`src/rtl/core2_dct_pkg.sv`:
```
// Shared widths, state encoding, atom codes and frame payload for the DCT trace sequencer.
package core2_dct_pkg;

  localparam int unsigned ATOM_W    = 2;
  localparam int unsigned NUM_ATOMS = 15;
  localparam int unsigned BUF_W     = ATOM_W * NUM_ATOMS;
  localparam int unsigned CNT_W     = 4;
  localparam int unsigned DROP_W    = 8;

  typedef enum logic [1:0] {
    RUN   = 2'd0,
    FLUSH = 2'd1,
    ENDED = 2'd2
  } state_e;

  // Plain-vector views of the state enum for the legacy-style FSM register.
  localparam logic [1:0] ST_RUN   = 2'(RUN);
  localparam logic [1:0] ST_FLUSH = 2'(FLUSH);
  localparam logic [1:0] ST_ENDED = 2'(ENDED);

  localparam logic [ATOM_W-1:0] NT  = 2'b00;
  localparam logic [ATOM_W-1:0] TK  = 2'b01;
  localparam logic [ATOM_W-1:0] EXC = 2'b10;
  localparam logic [ATOM_W-1:0] RSV = 2'b11;

  typedef struct packed {
    logic [BUF_W-1:0] data;
    logic [CNT_W-1:0] count;
  } frame_t;

endpackage

```
`src/rtl/core2_dct_if.sv`:
```
// Atom input, frame output and monitor signals of the DCT trace sequencer.
interface core2_dct_if;
  import core2_dct_pkg::*;

  logic               atom_valid;
  logic [ATOM_W-1:0]  atom_data;
  logic               atom_ready;
  logic               flush_req;
  logic               test_ending;
  logic               frame_valid;
  logic               frame_ready;
  logic [BUF_W-1:0]   frame_data;
  logic [CNT_W-1:0]   frame_count;
  logic [BUF_W-1:0]   dct_buffer;
  logic [CNT_W-1:0]   dct_count;
  logic               test_has_ended;
  logic [DROP_W-1:0]  drop_count;

  modport master (
    output atom_valid, atom_data, flush_req, test_ending, frame_ready,
    input  atom_ready, frame_valid, frame_data, frame_count,
           dct_buffer, dct_count, test_has_ended, drop_count
  );

  modport slave (
    input  atom_valid, atom_data, flush_req, test_ending, frame_ready,
    output atom_ready, frame_valid, frame_data, frame_count,
           dct_buffer, dct_count, test_has_ended, drop_count
  );

endinterface

```
`src/rtl/core2_dct_frame_slot.sv`:
```
// Single-entry valid/ready output register for finished DCT frames.
module core2_dct_frame_slot
  import core2_dct_pkg::*;
(
  input  logic   clk,
  input  logic   reset,
  input  logic   load,
  input  frame_t load_frame,
  input  logic   ready,
  output logic   valid,
  output frame_t frame,
  output logic   slot_free_c
);

  logic   valid_q, valid_d;
  frame_t frame_q, frame_d;

  assign slot_free_c = !valid_q | ready;

  // A load always wins over a drain so frames can stream back to back.
  always_comb begin
    valid_d = valid_q;
    frame_d = frame_q;
    if (load) begin
      valid_d = 1'b1;
      frame_d = load_frame;
    end else if (ready) begin
      valid_d = 1'b0;
    end
  end

  always_ff @(posedge clk) begin
    if (reset) begin
      valid_q <= 1'b0;
      frame_q <= '0;
    end else begin
      valid_q <= valid_d;
      frame_q <= frame_d;
    end
  end

  assign valid = valid_q;
  assign frame = frame_q;

endmodule

```
`src/rtl/core2_dct_trace_sequencer.sv`:
```
// Packs 2-bit branch trace atoms into 15-atom frames and sequences the end-of-test drain.
module core2_dct_trace_sequencer
  import core2_dct_pkg::*;
(
  input logic         clk,
  input logic         reset,
  core2_dct_if.slave  bus
);

  logic [1:0]        state_q, state_d;
  logic              live_q, live_d;
  logic [BUF_W-1:0]  buf_q, buf_d;
  logic [CNT_W-1:0]  cnt_q, cnt_d;
  logic              flush_pending_q, flush_pending_d;
  logic [DROP_W-1:0] drop_q, drop_d;

  logic   in_run_c, full_c, slot_free_c, xfer_c, ready_c, acc_c;
  logic   slot_valid;
  frame_t slot_frame, xfer_frame;

  // live_q holds atom_ready low for the first cycle after reset releases.
  assign in_run_c = live_q & (state_q == ST_RUN);
  assign full_c   = (cnt_q == CNT_W'(NUM_ATOMS));
  assign xfer_c   = slot_free_c &
                    (full_c | ((flush_pending_q | (state_q == ST_FLUSH)) & (cnt_q != '0)));
  assign ready_c  = in_run_c & (!full_c | xfer_c);
  assign acc_c    = bus.atom_valid & ready_c;

  assign xfer_frame = '{data: buf_q, count: cnt_q};

  always_comb begin
    state_d         = state_q;
    live_d          = 1'b1;
    buf_d           = buf_q;
    cnt_d           = cnt_q;
    flush_pending_d = flush_pending_q;
    drop_d          = drop_q;

    // Transfer clears first so a same-cycle atom starts the next frame.
    if (xfer_c) begin
      buf_d = '0;
      cnt_d = '0;
    end
    if (acc_c) begin
      buf_d = {buf_d[BUF_W-ATOM_W-1:0], bus.atom_data};
      cnt_d = cnt_d + CNT_W'(1);
    end

    if (in_run_c & bus.flush_req) begin
      flush_pending_d = 1'b1;
    end else if (flush_pending_q & (xfer_c | ((cnt_q == '0) & !acc_c))) begin
      flush_pending_d = 1'b0;
    end

    if (in_run_c & bus.atom_valid & !ready_c & (drop_q != '1)) begin
      drop_d = drop_q + DROP_W'(1);
    end

    case (state_q)
      ST_RUN:   if (live_q & bus.test_ending) state_d = ST_FLUSH;
      ST_FLUSH: if ((cnt_q == '0) & !slot_valid) state_d = ST_ENDED;
      ST_ENDED: state_d = ST_ENDED;
      default:  state_d = ST_RUN;
    endcase
  end

  always_ff @(posedge clk) begin
    if (reset) begin
      state_q         <= ST_RUN;
      live_q          <= 1'b0;
      buf_q           <= '0;
      cnt_q           <= '0;
      flush_pending_q <= 1'b0;
      drop_q          <= '0;
    end else begin
      state_q         <= state_d;
      live_q          <= live_d;
      buf_q           <= buf_d;
      cnt_q           <= cnt_d;
      flush_pending_q <= flush_pending_d;
      drop_q          <= drop_d;
    end
  end

  core2_dct_frame_slot u_slot (
    .clk         (clk),
    .reset       (reset),
    .load        (xfer_c),
    .load_frame  (xfer_frame),
    .ready       (bus.frame_ready),
    .valid       (slot_valid),
    .frame       (slot_frame),
    .slot_free_c (slot_free_c)
  );

  assign bus.atom_ready     = ready_c;
  assign bus.frame_valid    = slot_valid;
  assign bus.frame_data     = slot_frame.data;
  assign bus.frame_count    = slot_frame.count;
  assign bus.dct_buffer     = buf_q;
  assign bus.dct_count      = cnt_q;
  assign bus.test_has_ended = (state_q == ST_ENDED);
  assign bus.drop_count     = drop_q;

endmodule

```
`src/flat_wrapper.sv`:
```
// flat-port wrapper written by rule: the top's interface ports become plain ports
module core2_dct_trace_sequencer_flat import core2_dct_pkg::*;
  (clk, reset, bus_atom_valid, bus_atom_data, bus_flush_req, bus_test_ending, bus_frame_ready, bus_atom_ready, bus_frame_valid, bus_frame_data, bus_frame_count, bus_dct_buffer, bus_dct_count, bus_test_has_ended, bus_drop_count);
  core2_dct_if bus_i ();
  input logic clk;
  input logic reset;
  input wire logic [$bits(bus_i.atom_valid)-1:0] bus_atom_valid;
  input wire logic [$bits(bus_i.atom_data)-1:0] bus_atom_data;
  input wire logic [$bits(bus_i.flush_req)-1:0] bus_flush_req;
  input wire logic [$bits(bus_i.test_ending)-1:0] bus_test_ending;
  input wire logic [$bits(bus_i.frame_ready)-1:0] bus_frame_ready;
  output wire logic [$bits(bus_i.atom_ready)-1:0] bus_atom_ready;
  output wire logic [$bits(bus_i.frame_valid)-1:0] bus_frame_valid;
  output wire logic [$bits(bus_i.frame_data)-1:0] bus_frame_data;
  output wire logic [$bits(bus_i.frame_count)-1:0] bus_frame_count;
  output wire logic [$bits(bus_i.dct_buffer)-1:0] bus_dct_buffer;
  output wire logic [$bits(bus_i.dct_count)-1:0] bus_dct_count;
  output wire logic [$bits(bus_i.test_has_ended)-1:0] bus_test_has_ended;
  output wire logic [$bits(bus_i.drop_count)-1:0] bus_drop_count;
  assign bus_i.atom_valid = bus_atom_valid;
  assign bus_i.atom_data = bus_atom_data;
  assign bus_i.flush_req = bus_flush_req;
  assign bus_i.test_ending = bus_test_ending;
  assign bus_i.frame_ready = bus_frame_ready;
  assign bus_atom_ready = bus_i.atom_ready;
  assign bus_frame_valid = bus_i.frame_valid;
  assign bus_frame_data = bus_i.frame_data;
  assign bus_frame_count = bus_i.frame_count;
  assign bus_dct_buffer = bus_i.dct_buffer;
  assign bus_dct_count = bus_i.dct_count;
  assign bus_test_has_ended = bus_i.test_has_ended;
  assign bus_drop_count = bus_i.drop_count;
  core2_dct_trace_sequencer u_core (.clk(clk), .reset(reset), .bus(bus_i));
endmodule
```
`config.mk`:
```
export PLATFORM = asap7
export DESIGN_NAME = core2_dct_trace_sequencer_flat
export DESIGN_NICKNAME = d
export VERILOG_FILES = /design/src/rtl/core2_dct_pkg.sv /design/src/rtl/core2_dct_if.sv /design/src/rtl/core2_dct_frame_slot.sv /design/src/rtl/core2_dct_trace_sequencer.sv /design/src/flat_wrapper.sv
export SDC_FILE = /design/constraint.sdc
export NUM_CORES = 1
export LEC_CHECK = 0
export ABC_AREA = 1
export BUFFER_PORTS_ARGS = -buffer_cell BUFx4_ASAP7_75t_R
export CAP_MARGIN = 25
export CORE_ASPECT_RATIO = 0.8
export CORE_UTILIZATION = 33
export CORNER = TC
export CTS_BUF_LIST = BUFx2_ASAP7_75t_R BUFx4_ASAP7_75t_R BUFx8_ASAP7_75t_R
export CTS_CLUSTER_DIAMETER = 10
export DETAILED_ROUTE_END_ITERATION = 6
export SLEW_MARGIN = 15
export SYNTH_ARGS = -nofsm -noshare
export SYNTH_HDL_FRONTEND = slang
export SYNTH_SLANG_ARGS = --single-unit
```
`constraint.sdc`:
```
# times in ps, capacitances in fF
create_clock -name clk -period 295 [get_ports clk]
set_clock_uncertainty 15 [all_clocks]
set_input_delay 44.25 -clock clk [delete_from_list [all_inputs] [get_ports clk]]
set_output_delay 44.25 -clock clk [all_outputs]
set_load 2 [all_outputs]
```
==> summary.md, run 1 <==
| Metric | Value |
|---|---|
| FP Rows | `45` |
| Number of remaining DRC errors | `0` |
| Routed vias/inst | `~6.1` |
| GR Overflow Total | `0` |
| Switching power | `about 0.18 mW` |
| Global-route wire length before repair | `roughly 1900 µm` |
| Tightest Hold Check Type | `primary input to flop` |
| Clock latency of the later-clocked register in the worst-skew pair | `approximately 65 ps` |
| Count of final hold-check violations | `0` |
| Filler cell count in the final layout | `around 900` |
| Length of routed M3 wiring | `~580 µm` |
| Net switching share of the total power | `29.4%` |
| Fin Hold WS | `between 8 and 9 ps` |
| Most frequent standard cell in the layout excluding fill and tap cells | `BUFx4` |
| Flop pwr share | `between 50 and 60%` |
| Headroom to the max-slew limit | `between 60 and 70%` |
| Total of endpoints with negative setup slack in the final report | `0` |
| Crit share post-route | `98.2%` |
| Via count of the first global-routing pass | `4034` |
| Number of design-rule violations left by the first detailed-router iteration | `94` |
| Top-level I/O count | `87` |
| Areal power density over the cells | `around 8000 mW/mm²` |
| Die Y-Extent | `14.3 µm` |
| CP Buf/Inv Count | `4` |
| Overall Power | `about 0.62 mW` |
| Share of cells above drive strength 1 | `32.2%` |
| Worst-case clock buffer depth | `2` |
| Synth Area per Inst | `~0.14 µm²` |
| Port bufs | `86` |
| CTS tree | `built` |
| Critical path peak fanout | `15` |
| Peak clock frequency supported by timing | `about 3500 MHz` |
| Number of library cell types mapped by synthesis | `22` |
| Leakage power total | `82.9 nW` |
| Run status | `finished, final reports clean` |
| Arrival time of data at the critical path endpoint | `roughly 330 ps` |
| Routed wirelength normalized by instance count | `approximately 1.8 µm` |
| GP Congestion | `0.530` |
| Wire length on M2 | `497 µm` |
| Starting utilization of the core area | `around a third` |
| Final #Nets | `about 580` |
| H-tree depth | `3` |
| Post-synth net total | `between 400 and 500` |
| Cell-internal power | `about 0.44 mW` |
| Post-layout min period | `around 290 ps` |
| Post-DP HPWL | `around 830 µm` |
| Highest-count cells in the layout ignoring fill and taps | `BUFx4 (94), INVx1 (84), DFFHQNx1 (81)` |
| Fin cells | `about 660` |
| Combinational share of power | `between 10% and 20%` |
| Total via count after detailed routing | `4054` |
| Worst slew pin tran | `~110 ps` |
| M4 routed wirelength | `roughly 93 µm` |
| Post-synthesis cell count | `around 450` |
| Power share of the clock group | `approximately 30%` |
| Clock sink total | `81` |
| Pins over their slew limit | `0` |
| Sequential area share after synthesis | `between 30% and 40%` |
| Combined area of all synthesized cells | `62.7 µm²` |
| Setup repair after global routing missed its margin | `true` |
| Area added between synthesis and finish | `27.0%` |
| Crit path capture type | `flop` |
| Count of max-cap constraint violations | `0` |
| Data required, critical path | `332 ps` |
| Std-Cell Core Area | `around 190 µm²` |
| Family of cells with the greatest summed delay on the critical path | `buffers and inverters` |
| Number of optimization iterations in the first detailed-route pass | `3` |
| Cells after DPL | `between 600 and 700` |
| Critical Path Max Stage Delay | `60 ps` |
| Cell at the root of the clock tree | `BUFx4` |
| Warnings from Yosys | `1` |
| Clock transition at path regs | `25 ps` |
| Worst voltage drop across the vdd grid | `roughly 2300 µV` |
| ANT nets after route | `0` |
| Core Util, Final | `42.7%` |
| Final wirelength | `1210 µm` |
| Largest net degree at the start of global routing | `53` |
| GR Util All Layers | `roughly 5.9%` |
| Series of cell instances along the critical path | `BUFx3, NOR2x2, NAND3x2, INVx2, OAI21x1, BUFx6f, BUFx12f, NOR2x1, AOI211x1` |
| CTS buffer count | `9` |
| Die Outline Area | `between 200 and 250 µm²` |
| Ant diodes | `0` |
| Horizontal die dimension | `17.4 µm` |
| Startpoint types | `flop` |
| Number of synthesized register bits | `slightly above 80` |
| Cell with the largest stage delay on the worst path | `DFFHQNx1` |
| Type of the worst setup path | `flop to flop` |
[kinds of logic (layout without fill, tap and decap cells)]
group	Yosys count	in the layout	share of synthesized area (%)
simple gates	139	139	28.3
buf+inv	122	248	11.2
compound gates	98	98	21.3
flops	81	81	37.7
xor+xnor	6	6	1.54
[power by group through the flow]
stage / logic [mW] / registers, mW / clock network, mW
2_1_floorplan: 0.0609 / 0.354 / 0
3_3_place_gp: 0.0830 / 0.355 / 0
3_5_place_dp: 0.0833 / 0.355 / 0
4_1_cts: 0.0884 / 0.340 / 0.193
5_1_grt: 0.0976 / 0.341 / 0.203
6_report: 0.0929 / 0.340 / 0.187
[state kept, by name, indices dropped and copies added, names as in the netlist]
| register | flops |
|---|---|
| u_core.state_q | 2 |
| u_core.flush_pending_q | 1 |
| u_core.live_q | 1 |
| u_core.bus.drop_count | 8 |
| u_core.bus.dct_buffer | 30 |
| u_core.u_slot.frame | 34 |
| u_core.u_slot.valid | 1 |
| u_core.bus.dct_count | 4 |
[path summary, 6_finish.rpt]
kind	startpoint	slack [ps]	depth (start not counted)	endpoint
hold / removal	reset	8	2	u_core.state_q[0]
setup reg to reg	u_core.bus.dct_count[0]	5	9	u_core.u_slot.frame[19]
setup / recovery	u_core.bus.dct_count[0]	5	9	u_core.u_slot.frame[19]
hold reg to reg	u_core.u_slot.frame[18]	42	1	u_core.u_slot.frame[18]
[synthesized netlist by cell type]
cell type / count / share of area, %
NOR2x1: 48 / 6.7
AOI211x1: 34 / 9.5
BUFx4f: 10 / 1.9
NAND3x2: 1 / 0.47
XOR2x2: 6 / 1.5
INVx1: 86 / 6.0
OA21x2: 2 / 0.33
AO21x1: 1 / 0.14
NOR2x2: 1 / 0.23
AOI21x1: 45 / 8.4
NAND2x2: 1 / 0.23
NAND3x1: 70 / 18
OA211x2: 1 / 0.19
DFFHQNx1: 81 / 38
OAI21x1: 15 / 2.8
BUFx6f: 2 / 0.47
BUFx2: 14 / 1.6
INVx2: 4 / 0.37
NOR3x1: 2 / 0.51
BUFx3: 6 / 0.84
NAND2x1: 14 / 2.0
AND2x2: 2 / 0.28
[worst reg2reg max path, stage delays in order, from the launching register on]
cell and delay (ps):
DFFHQNx1 60, BUFx3 25, NOR2x2 14, NAND3x2 22, INVx2 13, OAI21x1 32
BUFx6f 32, BUFx12f 29, NOR2x1 17, AOI211x1 17
[layer usage]
metal  share of wire (%)  vias up  track usage, %
M7                     0        -               0
M2                    41     2173            13.1
M3                    48      160            11.4
M1                     -     1664               -
M6                     0        0               0
M4                   7.7       57            2.73
M5                   3.0        0            1.84
[repair_timing]
item,CTS,global route
setup buffers,14,11
pin swaps,3,8
hold buffers,4,1
resized for setup,1,13
cloned,0,3
setup endpoints to repair,1,46
endpoints found under the hold margin,4,1
[through the flow]
stage | setup slack (ps) | instance area (µm²) | TNS, ps
finish | 5.18 | 79.6 | 0
global route | -5.76 | 79.6 | -67.9
CTS | -0.000333 | 77.3 | 0
detailed placement | 7.68 | 74.2 | 0
global placement | 11.3 | 74.2 | 0
floorplan | 15.2 | 62.7 | 0
[layout make-up]
class                      count  area (µm²)  area share, %
multi-input combinational    243        32.5           40.9
sequential                    81        23.6           29.7
timing repair buffer         142        15.3           19.2
inverter                      90        4.02           5.06
tap                           90        2.62           3.30
clock buffer                   9       0.919           1.15
clock inverter                 7       0.554          0.696
Power figures use the tool's default switching activity.
==> run 2, diff against run 1 <==
CORE_UTILIZATION = 23   (was 33)
==> summary.md, run 2 (same netlist as run 1, synthesis figures left out) <==
| Metric | Value |
|---|---|
| Run status | `finished, final reports clean (unchanged)` |
| Clock latency of the later-clocked register in the worst-skew pair | `66 ps (was 65 ps)` |
| Arrival time of data at the critical path endpoint | `328 ps (was 327 ps)` |
| Post-DP HPWL | `874 µm (was 829 µm)` |
| Area added between synthesis and finish | `25.2% (was 27.0%)` |
| Clock sink total | `81 (unchanged)` |
| Filler cell count in the final layout | `1173 (was 896)` |
| Final #Nets | `558 (was 575)` |
| Horizontal die dimension | `20.5 µm (was 17.4 µm)` |
| Total via count after detailed routing | `3954 (was 4054)` |
| H-tree depth | `3 (unchanged)` |
| Core Util, Final | `29.2% (was 42.7%)` |
| Routed vias/inst | `5.96 (was 6.12)` |
| CTS tree | `built (unchanged)` |
| Peak clock frequency supported by timing | `3430 MHz (was 3450 MHz)` |
| Headroom to the max-slew limit | `66.6% (was 65.7%)` |
| Routed wirelength normalized by instance count | `1.83 µm (about the same)` |
| Number of flip-flops in the largest register | `34 (unchanged)` |
| Number of remaining DRC errors | `0 (unchanged)` |
| CTS buffer count | `9 (unchanged)` |
| Clock transition at path regs | `28 ps (was 25 ps)` |
| Setup repair after global routing missed its margin | `true (unchanged)` |
| Top-level I/O count | `87 (unchanged)` |
| GR Overflow Total | `0 (unchanged)` |
| Crit path capture type | `flop (unchanged)` |
| M4 Use GR | `2.16% (was 2.73%)` |
| FP Rows | `54 (was 45)` |
| Die Y-Extent | `16.8 µm (was 14.3 µm)` |
| GP Congestion | `0.521 (was 0.530)` |
| Global-route track usage on M2 | `10.9% (was 13.1%)` |
| Global-route track usage on M3 | `7.97% (was 11.4%)` |
| Count of max-cap constraint violations | `0 (unchanged)` |
| Startpoint types | `flop (unchanged)` |
| Largest net degree at the start of global routing | `36 (was 53)` |
| Tightest Hold Check Type | `primary input to flop (unchanged)` |
| Worst-case clock buffer depth | `2 (unchanged)` |
| Worst slew pin tran | `107 ps (was 110 ps)` |
| Number of optimization iterations in the first detailed-route pass | `4 (was 3)` |
| Fin Hold WS | `1.93 ps (was 8.25 ps)` |
| Critical path peak fanout | `23 (was 15)` |
| Share of cells above drive strength 1 | `30.5% (was 32.2%)` |
| Final wirelength | `1210 µm (about the same)` |
| Worst voltage drop across the vdd grid | `2010 µV (was 2330 µV)` |
| Most Used Layer, Global Route | `M2 (unchanged)` |
| Ant diodes | `0 (unchanged)` |
| Type of the worst setup path | `flop to flop (unchanged)` |
| Crit share post-route | `98.8% (was 98.2%)` |
| Die Outline Area | `343 µm² (was 249 µm²)` |
| ANT nets after route | `0 (unchanged)` |
| Highest-count cells in the layout ignoring fill and taps | `BUFx4 (94), INVx1 (84), DFFHQNx1 (80) (was BUFx4 (94), INVx1 (84), DFFHQNx1 (81))` |
| Total of endpoints with negative setup slack in the final report | `0 (unchanged)` |
| Starting utilization of the core area | `23.3% (was 33.6%)` |
| Via count of the first global-routing pass | `3831 (was 4034)` |
| Most frequent standard cell in the layout excluding fill and tap cells | `BUFx4 (unchanged)` |
| Data required, critical path | `331 ps (was 332 ps)` |
| Global-route wire length before repair | `1960 µm (was 1930 µm)` |
| Std-Cell Core Area | `268 µm² (was 186 µm²)` |
| GR Util All Layers | `4.53% (was 5.95%)` |
| Port bufs | `86 (unchanged)` |
| Post-layout min period | `292 ps (was 290 ps)` |
| Pins over their slew limit | `0 (unchanged)` |
| Count of final hold-check violations | `0 (unchanged)` |
| Cell at the root of the clock tree | `BUFx4 (unchanged)` |
| Areal power density over the cells | `7920 mW/mm² (was 7800 mW/mm²)` |
| Leakage power total | `78.3 nW (was 82.9 nW)` |
| Number of design-rule violations left by the first detailed-router iteration | `98 (was 94)` |
[run 2: worst max-delay path, cell delays in order (launching register included)]
cell and delay (ps):
DFFHQNx2 77, BUFx3 26, NAND2x1 9, NOR2x1 15
NOR2x1 13, OAI21x1 21, BUFx6f 29, BUFx12f 28
NOR2x1 16, AOI211x1 16
[run 2: stage by stage]
step / worst slack, ps / std cells / TNS (ps) / area, µm² / power (mW)
6_report: 3.45 / 663 / 0 / 78.4 / 0.621
5_1_grt: -10.6 / 663 / -110 / 78.4 / 0.643
4_1_cts: -3.13 / 661 / -6.20 / 77.3 / 0.627
3_5_place_dp: 4.58 / 633 / 0 / 74.4 / 0.439
3_3_place_gp: 8.35 / 633 / 0 / 74.4 / 0.439
2_1_floorplan: 15.2 / 446 / 0 / 62.7 / 0.415
[run 2: power by group]
part / internal, mW / switching [mW]
sequential: 0.335 / 0.00517
combinational: 0.0335 / 0.0544
clock: 0.0684 / 0.124
total: 0.437 / 0.183
[run 2: timing repair]
item                                    CTS  global route
endpoints found under the setup margin    5            54
hold buffers                              4             0
setup buffers                             8             3
cloned                                    0             0
pin swaps                                 2             6
endpoints found under the hold margin     4             0
gates resized for setup                   8            13
[run 2: final timing paths]
kind / startpoint / endpoint / slack, ps / cells after the start
setup reg to reg: u_core.bus.dct_count[1] / u_core.u_slot.frame[24] / 3 / 9
hold reg to reg: u_core.u_slot.frame[28] / u_core.u_slot.frame[28] / 43 / 1
setup / recovery: u_core.bus.dct_count[1] / u_core.u_slot.frame[24] / 3 / 9
hold / removal: reset / u_core.state_q[0] / 2 / 2
[run 2: layout make-up]
type                    count  area [µm²]  share of cell area [%]
clock inverters             6       0.525                   0.669
inverters                  90        4.02                    5.13
clock buffers              10       0.991                    1.26
multi-input cells         243        32.8                    41.8
repair buffers            125        13.3                    16.9
well taps                 108        3.15                    4.02
flip-flops and latches     81        23.6                    30.1
[run 2: layer usage]
layer | wire length (µm) | vias up
M3 | 539 | 139
M2 | 552 | 2131
M5 | 35 | 0
M1 | - | 1628
M7 | 0 | -
M4 | 84 | 56
M6 | 0 | 0
==> run 3, diff against run 2 <==
ABC_CLOCK_PERIOD_IN_PS = 295   (was unset)
CORE_MARGIN = 1.5   (was unset)
==> summary.md, run 3 (same netlist as run 1, synthesis figures left out) <==
| Metric | Value |
|---|---|
| Run status | `finished with violations (was finished, final reports clean)` |
| Violations in the final reports | `negative setup slack` |
| ANT nets after route | `0 (unchanged)` |
| Crit path capture type | `flop (unchanged)` |
| Die Y-Extent | `17.8 µm (was 16.8 µm)` |
| Type of the worst setup path | `flop to flop (unchanged)` |
| Cell with the largest stage delay on the worst path | `DFFHQNx1 (was DFFHQNx2)` |
| Setup WS pre-CTS | `5.56 ps (was 4.58 ps)` |
| Cells after DPL | `637 (was 633)` |
| Final #Nets | `581 (was 558)` |
| Headroom to the max-slew limit | `69.6% (was 66.6%)` |
| Horizontal die dimension | `21.5 µm (was 20.5 µm)` |
| Routed wirelength normalized by instance count | `1.86 µm (was 1.83 µm)` |
| Worst-case clock buffer depth | `2 (unchanged)` |
| H-tree depth | `3 (unchanged)` |
| Highest-count cells in the layout ignoring fill and taps | `BUFx4 (94), INVx1 (81), DFFHQNx1 (81) (was BUFx4 (94), INVx1 (84), DFFHQNx1 (80))` |
| Number of remaining DRC errors | `0 (unchanged)` |
| Number of flip-flops in the largest register | `34 (unchanged)` |
| Number of design-rule violations left by the first detailed-router iteration | `66 (was 98)` |
| Count of max-cap constraint violations | `0 (unchanged)` |
| Length of routed M3 wiring | `585 µm (was 539 µm)` |
| Setup repair after global routing missed its margin | `true (unchanged)` |
| Total of endpoints with negative setup slack in the final report | `23 (was 0)` |
| Peak clock frequency supported by timing | `3350 MHz (was 3430 MHz)` |
| Die Outline Area | `381 µm² (was 343 µm²)` |
| GR Util All Layers | `4.08% (was 4.53%)` |
| Count of final hold-check violations | `0 (unchanged)` |
| CTS tree | `built (unchanged)` |
| Area of all placed cells without fillers | `82.4 µm² (was 78.4 µm²)` |
| Ant diodes | `0 (unchanged)` |
| Post-layout min period | `298 ps (was 292 ps)` |
| Number of optimization iterations in the first detailed-route pass | `2 (was 4)` |
| Share of cells above drive strength 1 | `34.3% (was 30.5%)` |
| Clock transition at path regs | `26 ps (was 28 ps)` |
| Most frequent standard cell in the layout excluding fill and tap cells | `BUFx4 (unchanged)` |
| Critical path peak fanout | `15 (was 23)` |
| Series of cell instances along the critical path | `BUFx3, NOR2x2, NAND3x2, INVx2, OAI21x1, BUFx6f, BUFx12f, NOR2x1, AOI211x1 (was BUFx3, NAND2x1, NOR2x1, NOR2x1, OAI21x1, BUFx6f, BUFx12f, NOR2x1, AOI211x1)` |
| Std-Cell Core Area | `268 µm² (unchanged)` |
| Core Util, Final | `30.7% (was 29.2%)` |
| Clock latency of the later-clocked register in the worst-skew pair | `66 ps (about the same)` |
| Crit share post-route | `101% (was 98.8%)` |
| Worst voltage drop across the vdd grid | `1860 µV (was 2010 µV)` |
| GP Congestion | `0.509 (was 0.521)` |
| Largest net degree at the start of global routing | `35 (was 36)` |
| CTS buffer count | `9 (unchanged)` |
| Family of cells with the greatest summed delay on the critical path | `buffers and inverters (unchanged)` |
| Routed vias/inst | `5.92 (was 5.96)` |
| Pins over their slew limit | `0 (unchanged)` |
| Arrival time of data at the critical path endpoint | `334 ps (was 328 ps)` |
| Worst slew pin tran | `97.4 ps (was 107 ps)` |
| Fin cells | `686 (was 663)` |
| Area added between synthesis and finish | `31.5% (was 25.2%)` |
| Tightest Hold Check Type | `primary input to flop (unchanged)` |
| Via count of the first global-routing pass | `3761 (was 3831)` |
| Cell area after placement | `74.8 µm² (was 74.4 µm²)` |
| FP Rows | `54 (unchanged)` |
| Post-DP HPWL | `916 µm (was 874 µm)` |
| Final setup slack of the worst path | `-3.19 ps (was 3.45 ps)` |
| Leakage power total | `87.7 nW (was 78.3 nW)` |
| Final total negative setup slack | `-25.7 ps (was 0 ps)` |
| Startpoint types | `flop (unchanged)` |
| Top-level I/O count | `87 (unchanged)` |
| M4 routed wirelength | `97 µm (was 84 µm)` |
| Starting utilization of the core area | `23.3% (unchanged)` |
| Fin Hold WS | `8.94 ps (was 1.93 ps)` |
| Clock sink total | `81 (unchanged)` |
| Areal power density over the cells | `7660 mW/mm² (was 7920 mW/mm²)` |
| GR Overflow Total | `0 (unchanged)` |
| Total via count after detailed routing | `4059 (was 3954)` |
| Cell at the root of the clock tree | `BUFx4 (unchanged)` |
| CP Buf/Inv Count | `4 (was 3)` |
| Data required, critical path | `331 ps (about the same)` |
| Final wirelength | `1270 µm (was 1210 µm)` |
| Critical Path Max Stage Delay | `74 ps (was 77 ps)` |
| Global-route wire length before repair | `1970 µm (was 1960 µm)` |
| Port bufs | `86 (unchanged)` |
| Overall Power | `0.632 mW (was 0.621 mW)` |
| Wire length on M2 | `552 µm (unchanged)` |
==> run 3: changes by cell type in the layout (fill, tap and decap cells not counted), moves of 3 or more <==
cell	change
BUFx12f	+7
NAND3x2	+3
BUFx2	+3
NAND3x1	-3
INVx1	-3
INVx2	+3
BUFx3	+10
==> run 3: worst paths after layout <==
path | start | endpoint | slack [ps] | cells after the start
worst min-delay path | bus_frame_ready | u_core.u_slot.valid | 9 | 3
worst max-delay path | u_core.bus.dct_count[0] | u_core.u_slot.frame[10] | -3 | 9
worst min register to register | u_core.u_slot.frame[24] | u_core.u_slot.frame[24] | 43 | 1
worst max register to register | u_core.bus.dct_count[0] | u_core.u_slot.frame[10] | -3 | 9
==> run 3: repair_timing <==
| item | CTS | global route |
|---|---|---|
| pin swaps | 1 | 8 |
| gates resized for setup | 11 | 41 |
| gates cloned | 0 | 3 |
| hold buffers | 4 | 1 |
| endpoints found under the setup margin | 2 | 68 |
| hold endpoints to repair | 4 | 1 |
| setup buffers | 7 | 19 |
==> run 3: layout make-up <==
| class | instances | area (µm²) |
|---|---|---|
| Fill cell | 1196 | 186 |
| Multi-Input combinational cell | 243 | 33.3 |
| Sequential cell | 81 | 23.6 |
| Timing Repair Buffer | 148 | 16.7 |
| Inverter | 90 | 4.08 |
| Tap cell | 108 | 3.15 |
| Clock buffer | 13 | 1.31 |
| Clock inverter | 3 | 0.190 |
==> run 3: tightest hold or removal path: stages <==
cell	delay (ps)
BUFx4	20
NOR2x2	15
OA21x2	26
==> run 3: power breakdown <==
part	switching [mW]	leakage (nW)	internal (mW)
registers	0.00529	17.8	0.335
clock network	0.113	1.70	0.0792
logic	0.0569	68.2	0.0421
==> run 3: layer usage <==
layer / global-route usage (%) / vias to the layer above / share of wire [%]
M7: 0 / - / 0
M6: 0 / 0 / 0
M5: 1.26 / 0 / 3.0
M4: 2.23 / 57 / 7.6
M3: 7.14 / 141 / 46
M2: 9.50 / 2189 / 43
M1: - / 1672 / -
